$ cat src/rtl/branch_predictor_pkg.sv
// branch_predictor_pkg: shared branch-type codes and predictor counter constants
package branch_predictor_pkg;
    typedef enum logic [2:0] {
        NOBRANCH = 3'd0,
        BEQ      = 3'd1,
        BNE      = 3'd2,
        BLT      = 3'd3,
        BLTU     = 3'd4,
        BGE      = 3'd5,
        BGEU     = 3'd6
    } br_type_e;
    localparam logic [1:0] CNT_RESET = 2'b01;
    localparam logic [1:0] CNT_ALLOC = 2'b10;
endpackage

$ cat src/rtl/branch_predictor_sat_counter2.sv
// sat_counter2: 2-bit saturating taken/not-taken counter with allocate load
module sat_counter2
    import branch_predictor_pkg::*;
(
    input  logic       clk,
    input  logic       rst,
    input  logic       inc,
    input  logic       dec,
    input  logic       ld,
    output logic [1:0] state
);
    always_ff @(posedge clk)
        if (rst)
            state <= CNT_RESET;
        else if (ld)
            state <= CNT_ALLOC;
        else if (inc && state != 2'b11)
            state <= state + 2'b01;
        else if (dec && state != 2'b00)
            state <= state - 2'b01;
endmodule

$ cat src/rtl/branch_predictor.sv
// branch_predictor: direct-mapped BTB with 2-bit counters, EX-stage resolve and stats
module branch_predictor
    import branch_predictor_pkg::*;
#(
    parameter int ENTRIES = 16
) (
    input  logic        CPU_CLK,
    input  logic        CPU_RST,
    input  logic [31:0] PCF,
    output logic        PredTakenF,
    output logic [31:0] PredTargetF,
    input  logic [31:0] PCE,
    input  logic [2:0]  BranchTypeE,
    input  logic        BranchE,
    input  logic [31:0] BrTargetE,
    input  logic        PredTakenE,
    input  logic [31:0] PredTargetE,
    input  logic        StallE,
    output logic        MispredictE,
    output logic [31:0] CorrectPCE,
    output logic [31:0] BranchCnt,
    output logic [31:0] MissCnt
);
    localparam int IW = $clog2(ENTRIES);
    localparam int TW = 30 - IW;
    logic [ENTRIES-1:0] valid;
    logic [TW-1:0]      tags    [ENTRIES];
    logic [31:0]        targets [ENTRIES];
    logic [1:0]         ctr     [ENTRIES];
    logic [IW-1:0]      fidx, eidx;
    logic               hit_f, hit_e, is_br, active, upd, unused;
    assign fidx   = PCF[IW+1:2];
    assign eidx   = PCE[IW+1:2];
    assign hit_f  = valid[fidx] && tags[fidx] == PCF[31:IW+2];
    assign hit_e  = valid[eidx] && tags[eidx] == PCE[31:IW+2];
    assign unused = ^{PCF[1:0], PCE[1:0]};
    assign PredTakenF  = hit_f && ctr[fidx][1];
    assign PredTargetF = PredTakenF ? targets[fidx] : PCF + 32'd4;
    assign is_br  = BranchTypeE != NOBRANCH;
    assign active = !StallE && !CPU_RST;
    assign upd    = is_br && active;
    assign MispredictE = active && (is_br ? (BranchE != PredTakenE || (BranchE && PredTargetE != BrTargetE)) : PredTakenE);
    assign CorrectPCE  = (is_br && BranchE) ? BrTargetE : PCE + 32'd4;
    for (genvar g = 0; g < ENTRIES; g++) begin : g_ctr
        sat_counter2 u_ctr (
            .clk   (CPU_CLK),
            .rst   (CPU_RST),
            .inc   (upd && hit_e && BranchE && eidx == IW'(g)),
            .dec   (upd && hit_e && !BranchE && eidx == IW'(g)),
            .ld    (upd && !hit_e && BranchE && eidx == IW'(g)),
            .state (ctr[g])
        );
    end
    always_ff @(posedge CPU_CLK)
        if (CPU_RST)
            valid <= '0;
        else if (upd && BranchE)
            valid[eidx] <= 1'b1;
    // a taken hit rewrites the same tag, so allocation and retarget share one write
    always_ff @(posedge CPU_CLK)
        if (upd && BranchE) begin
            tags[eidx]    <= PCE[31:IW+2];
            targets[eidx] <= BrTargetE;
        end
    always_ff @(posedge CPU_CLK) begin
        BranchCnt <= CPU_RST ? '0 : BranchCnt + {31'b0, upd};
        MissCnt   <= CPU_RST ? '0 : MissCnt + {31'b0, MispredictE};
    end
endmodule

$ cat config.mk
export PLATFORM = ihp-sg13g2
export DESIGN_NAME = branch_predictor
export DESIGN_NICKNAME = d
export VERILOG_FILES = /design/src/rtl/branch_predictor_pkg.sv /design/src/rtl/branch_predictor_sat_counter2.sv /design/src/rtl/branch_predictor.sv
export SDC_FILE = /design/constraint.sdc
export NUM_CORES = 2
export LEC_CHECK = 0
export BUFFER_PORTS_ARGS = -buffer_cell sg13g2_buf_4
export CAP_MARGIN = 20
export CORE_MARGIN = 35
export CORE_UTILIZATION = 58
export CTS_CLUSTER_DIAMETER = 100
export CTS_CLUSTER_SIZE = 8
export DETAILED_ROUTE_END_ITERATION = 10
export GPL_TIMING_DRIVEN = 0
export HOLD_SLACK_MARGIN = 0.03
export PLACE_DENSITY = 0.89
export SLEW_MARGIN = 20
export SYNTH_ARGS = -nofsm -noshare
export SYNTH_HDL_FRONTEND = slang
export SYNTH_HIERARCHICAL = 1
export SYNTH_SLANG_ARGS = --single-unit
$ cat constraint.sdc
create_clock -name CPU_CLK -period 3.1 [get_ports CPU_CLK]
set_clock_uncertainty 0.05 [all_clocks]
set_input_delay 0.62 -clock CPU_CLK [delete_from_list [all_inputs] [get_ports CPU_CLK]]
set_output_delay 0.62 -clock CPU_CLK [all_outputs]
set_load 0.1 [all_outputs]
==> summary by stage <==
Status
The run finished, with violations left. The final reports fail on max-fanout violations, negative setup slack.

Clocking
The TritonCTS clock tree is built. CTS placed an instance of buf_16 at the clock tree root. The clock sink count is 1040. The clock passes through at most 4 buffers. The number of hold-repair buffers added at the cts stage is 0. Clock-pin slew was measured on the worst setup and hold paths at 0.02 ns. The clock insertion delay at the later pin of the skew report is 0.42 ns. The H-tree depth is 5.

Buffers inserted during clock tree synthesis total 180.

Global route
The global route total overflow is 0. The first global-routing pass estimated 399100 microns of wire. The combined global-route utilization of all metal layers is 15.50%. The maximum number of pins on one net before global-route repair is 17. The number of global-route vias before repair was 40920. The initial antenna violation count was 4.

Worst setup path
The critical-path maximum fanout is 6. In this run the critical register-to-register path is captured at g_ctr[6].u_ctr/state[0]. STA classifies the critical path endpoint as a flop. The sort of element at the start of the critical path is a primary input.

The startpoint identified for the worst register-to-register timing path is tags[3][20]. The category of the critical setup timing path is in -> reg. Data arrives at the worst endpoint at 3.98 ns.

The number of cells on the worst reg-to-reg path is 15. Across all register-to-register paths, the minimum setup slack is -0.19 ns. STA puts the critical path data required time at 3.33 ns.

Power
Power spread over the standard cell area amounts to 303.2 mW/mm^2. IR analysis of the VDD net gives a maximum drop of 5.423 mV. The analysis attributes to cell leakage a power of 4060 nW. The completed layout was analyzed and its total power is 38.17 mW.

Timing
For the pin with the worst max-slew slack, the measured transition is 0.5618 ns. The final setup violation count is 101. The achievable clock frequency is 266.9 MHz. After layout, the worst setup slack is -0.6466 ns. The final count of hold timing violations is 0. In this run the tightest slew margin relative to its limit is 77.59%. The number of max-fanout violations in the final report is 1. The ratio of final minimum period to clock period is 120.9%. Setup repair after global routing could not meet its margin everywhere. The minimum clock period after layout is 3.747 ns. The max-slew violation total from the final report came to 0.

Placed design
Buffers placed on the I/O ports in this run total 183. In this run the cell area measured after placement is 0.1131 sq mm. Detailed placement finished with a half-perimeter wire length of 215800 microns.

The routability congestion estimate is 0.5519.

Layout
In the final layout, the share of cells above drive strength 1 is 15.15%. The final core area utilization is 73.51%. The synthesis-to-layout area growth is 25.33%.

The area of combinational cells with multiple inputs is 0.04415 sq mm. With fillers left out, the area of the finished cells amounts to 0.1259 sq mm. The flip-flop and latch area is 0.05095 sq mm. After the last flow step, the layout net total stands at 5952. The number of fill cells in the layout is 5866.

Worst hold path
The path class of the tightest hold or removal check is reg -> reg. The startpoint of the most critical hold path is targets[2][8]. Along the worst hold path, the cell count comes to 1. The worst hold path terminates at targets[2][8].

Die
The vertical die dimension is 486.2 microns. In this run the core area contains 109 standard-cell rows. For this floorplan the total number of well-tap instances is 0. The floorplan die width is 486.2 microns. The core box area is 0.1713 sq mm. For this design the top-level I/O count stands at 266. The die covers 0.2364 sq mm. The initial core utilization is 58.65%.

Detailed routing
The final routed wire length divided by cell count is 52.05 microns. The violation count after the first detailed-route iteration is 4704. In the final routing, the length of wire on Metal2 measures 138900 microns. The via-per-instance ratio is 7.426. Detailed routing placed a total of 37390 microns of wire on Metal4. The highest metal layer carrying signal wires in the routed design is Metal5.

The number of nets still failing antenna checks after routing is 0. The count of unresolved DRC violations after routing is 0. Summed over all nets, wire length on Metal3 after detailed routing comes to 122200 microns. The total wire length after detailed routing is 303100 microns. Detailed routing inserted a total of 43240 vias. The number of detailed-routing iterations run before antenna repair is 5.

Yosys
The most common cell in the synthesized netlist is mux2_1. The post-synthesis instance total is 3988. The distinct cell type count after synthesis is 37.

In this run the mean area of a mapped cell was 25.19 sq um. The combinational family with the most area after synthesis is multiplexers. After synthesis, the cell types taking the most area are dfrbpq_1 51%, mux2_1 19%, mux4_1 15%. After synthesis, the most frequently instantiated cells are 1043 x mux2_1, 1040 x dfrbpq_1, 393 x mux4_1. The area share of the leading cell type in the synthesized netlist is 50.72%. Among all flip-flop cells after synthesis, the most frequent one is dfrbpq_1. The xor and xnor fraction of the mapped netlist area is 2.702%. The cell area that synthesis handed to floorplanning was 0.1005 sq mm. The post-synthesis register bit count is 1040. dfrbpq_1 takes more of the synthesized area than any other cell. The fraction of the mapped netlist area in simple logic gates is 5.390%. The total number of yosys warnings is 19.

The multiplexer share of the synthesized area is 33.75%. The synthesized netlist devotes 1.858% of its cell area to compound gates. The share of the Yosys chip area taken by registers is 50.72%.

Job
The number of maximum-capacitance constraint violations is 0.
==> final cells by class <==
cell class / count / area share [%]
Antenna cell: 2 / 0.008647
Buffer: 470 / 4.352
Clock buffer: 184 / 6.612
Clock inverter: 2 / 0.01297
Inverter: 66 / 0.2868
Multi-Input combinational cell: 2391 / 35.07
Sequential cell: 1040 / 40.47
Tie cell: 1040 / 5.995
Timing Repair Buffer: 627 / 7.199
==> metrics by stage <==
step	setup TNS (ns)	hold WS, ns	setup slack (ns)	cells
CTS	-30.51	0.2598	-0.6156	5787
detailed placement	-821.83	0.2524	-2.392	5543
global route	-43.22	0.2668	-0.6881	5821
floorplan	-5.077	0.2290	-0.4486	5011
finish	-40.30	0.2662	-0.6466	5822
global placement	-37.17	0.2484	-0.7540	5194
==> registers in the layout, summed over array words and instances, names as in the netlist <==
signal,cells
g_ctr.u_ctr/state,32
targets,512
valid,16
BranchCnt,32
tags,416
MissCnt,32
==> cells by family (layout without fill, tap and decap cells) <==
kind of cell,after synthesis,count (layout)
simple gates,585,585
other cells,17,1042
compound gates,183,183
mux,1436,1436
flops,1040,1040
xor+xnor,187,187
buf+inv,540,1349
==> worst max-delay path by stage <==
stage	from	to	slack (ns)	cells past startpoint
floorplan	PCE[2]	CorrectPCE[21]	-0.45	15
global placement	PCE[5]	g_ctr[11].u_ctr/state[0]	-0.75	14
detailed placement	PCF[3]	PredTargetF[9]	-2.39	20
CTS	PCE[2]	CorrectPCE[21]	-0.62	17
global route	PCF[3]	PredTargetF[0]	-0.69	20
finish	PCE[2]	g_ctr[6].u_ctr/state[0]	-0.65	22
==> metal layers <==
metal / vias to the layer above / global-route usage (%)
Metal5: - / 0.6125
Metal4: 227 / 3.311
Metal3: 3410 / 23.18
Metal2: 21160 / 36.35
Metal1: 18440 / -
==> placed cells by master (no fill, tap or decap), drive strengths merged <==
master | Yosys | routed
xor2 | 87 | 87
inv | 66 | 68
or3 | 7 | 7
and4 | 22 | 22
nand4 | 39 | 39
nor2 | 140 | 140
a22oi | 9 | 9
nor3 | 40 | 40
nor2b | 43 | 43
buf | 474 | 1281
a21oi | 42 | 42
nand2 | 100 | 100
nand3b | 4 | 4
a21o | 24 | 24
nand2b | 33 | 33
tiehi | 17 | 1040
nand3 | 51 | 51
a221oi | 19 | 19
or4 | 2 | 2
antennanp | 0 | 2
and3 | 15 | 15
nor4 | 33 | 33
or2 | 16 | 16
and2 | 40 | 40
o21ai | 89 | 89
xnor2 | 100 | 100
mux4 | 393 | 393
mux2 | 1043 | 1043
dfrbpq | 1040 | 1040
==> where the power goes <==
part           total (mW)  switching [mW]  internal [mW]
registers            20.9           0.751           20.2
clock network        13.1            4.44           8.62
logic                4.20            1.98           2.22
total                38.2            7.17           31.0
==> critical path, cell delays in order <==
cell	delay, ns
buf_16	0.05
buf_8	0.06
buf_16	0.06
buf_16	0.06
buf_16	0.07
buf_16	0.07
buf_16	0.07
mux4_1	0.21
mux4_1	0.19
xnor2_1	0.33
nand4_1	0.34
nor4_2	0.30
nand4_1	0.36
buf_4	0.17
or2_1	0.12
buf_8	0.10
buf_16	0.08
buf_16	0.08
nor3_2	0.16
xor2_1	0.12
a221oi_1	0.22
o21ai_1	0.11
==> repair_timing <==
action / 4_1_cts / 5_1_grt
gates resized for setup: 354 / 113
setup buffers: 60 / 37
endpoints found under the setup margin: 724 / 134
pin swaps: 58 / 66
Note: power is estimated with default switching activity, not from simulation.
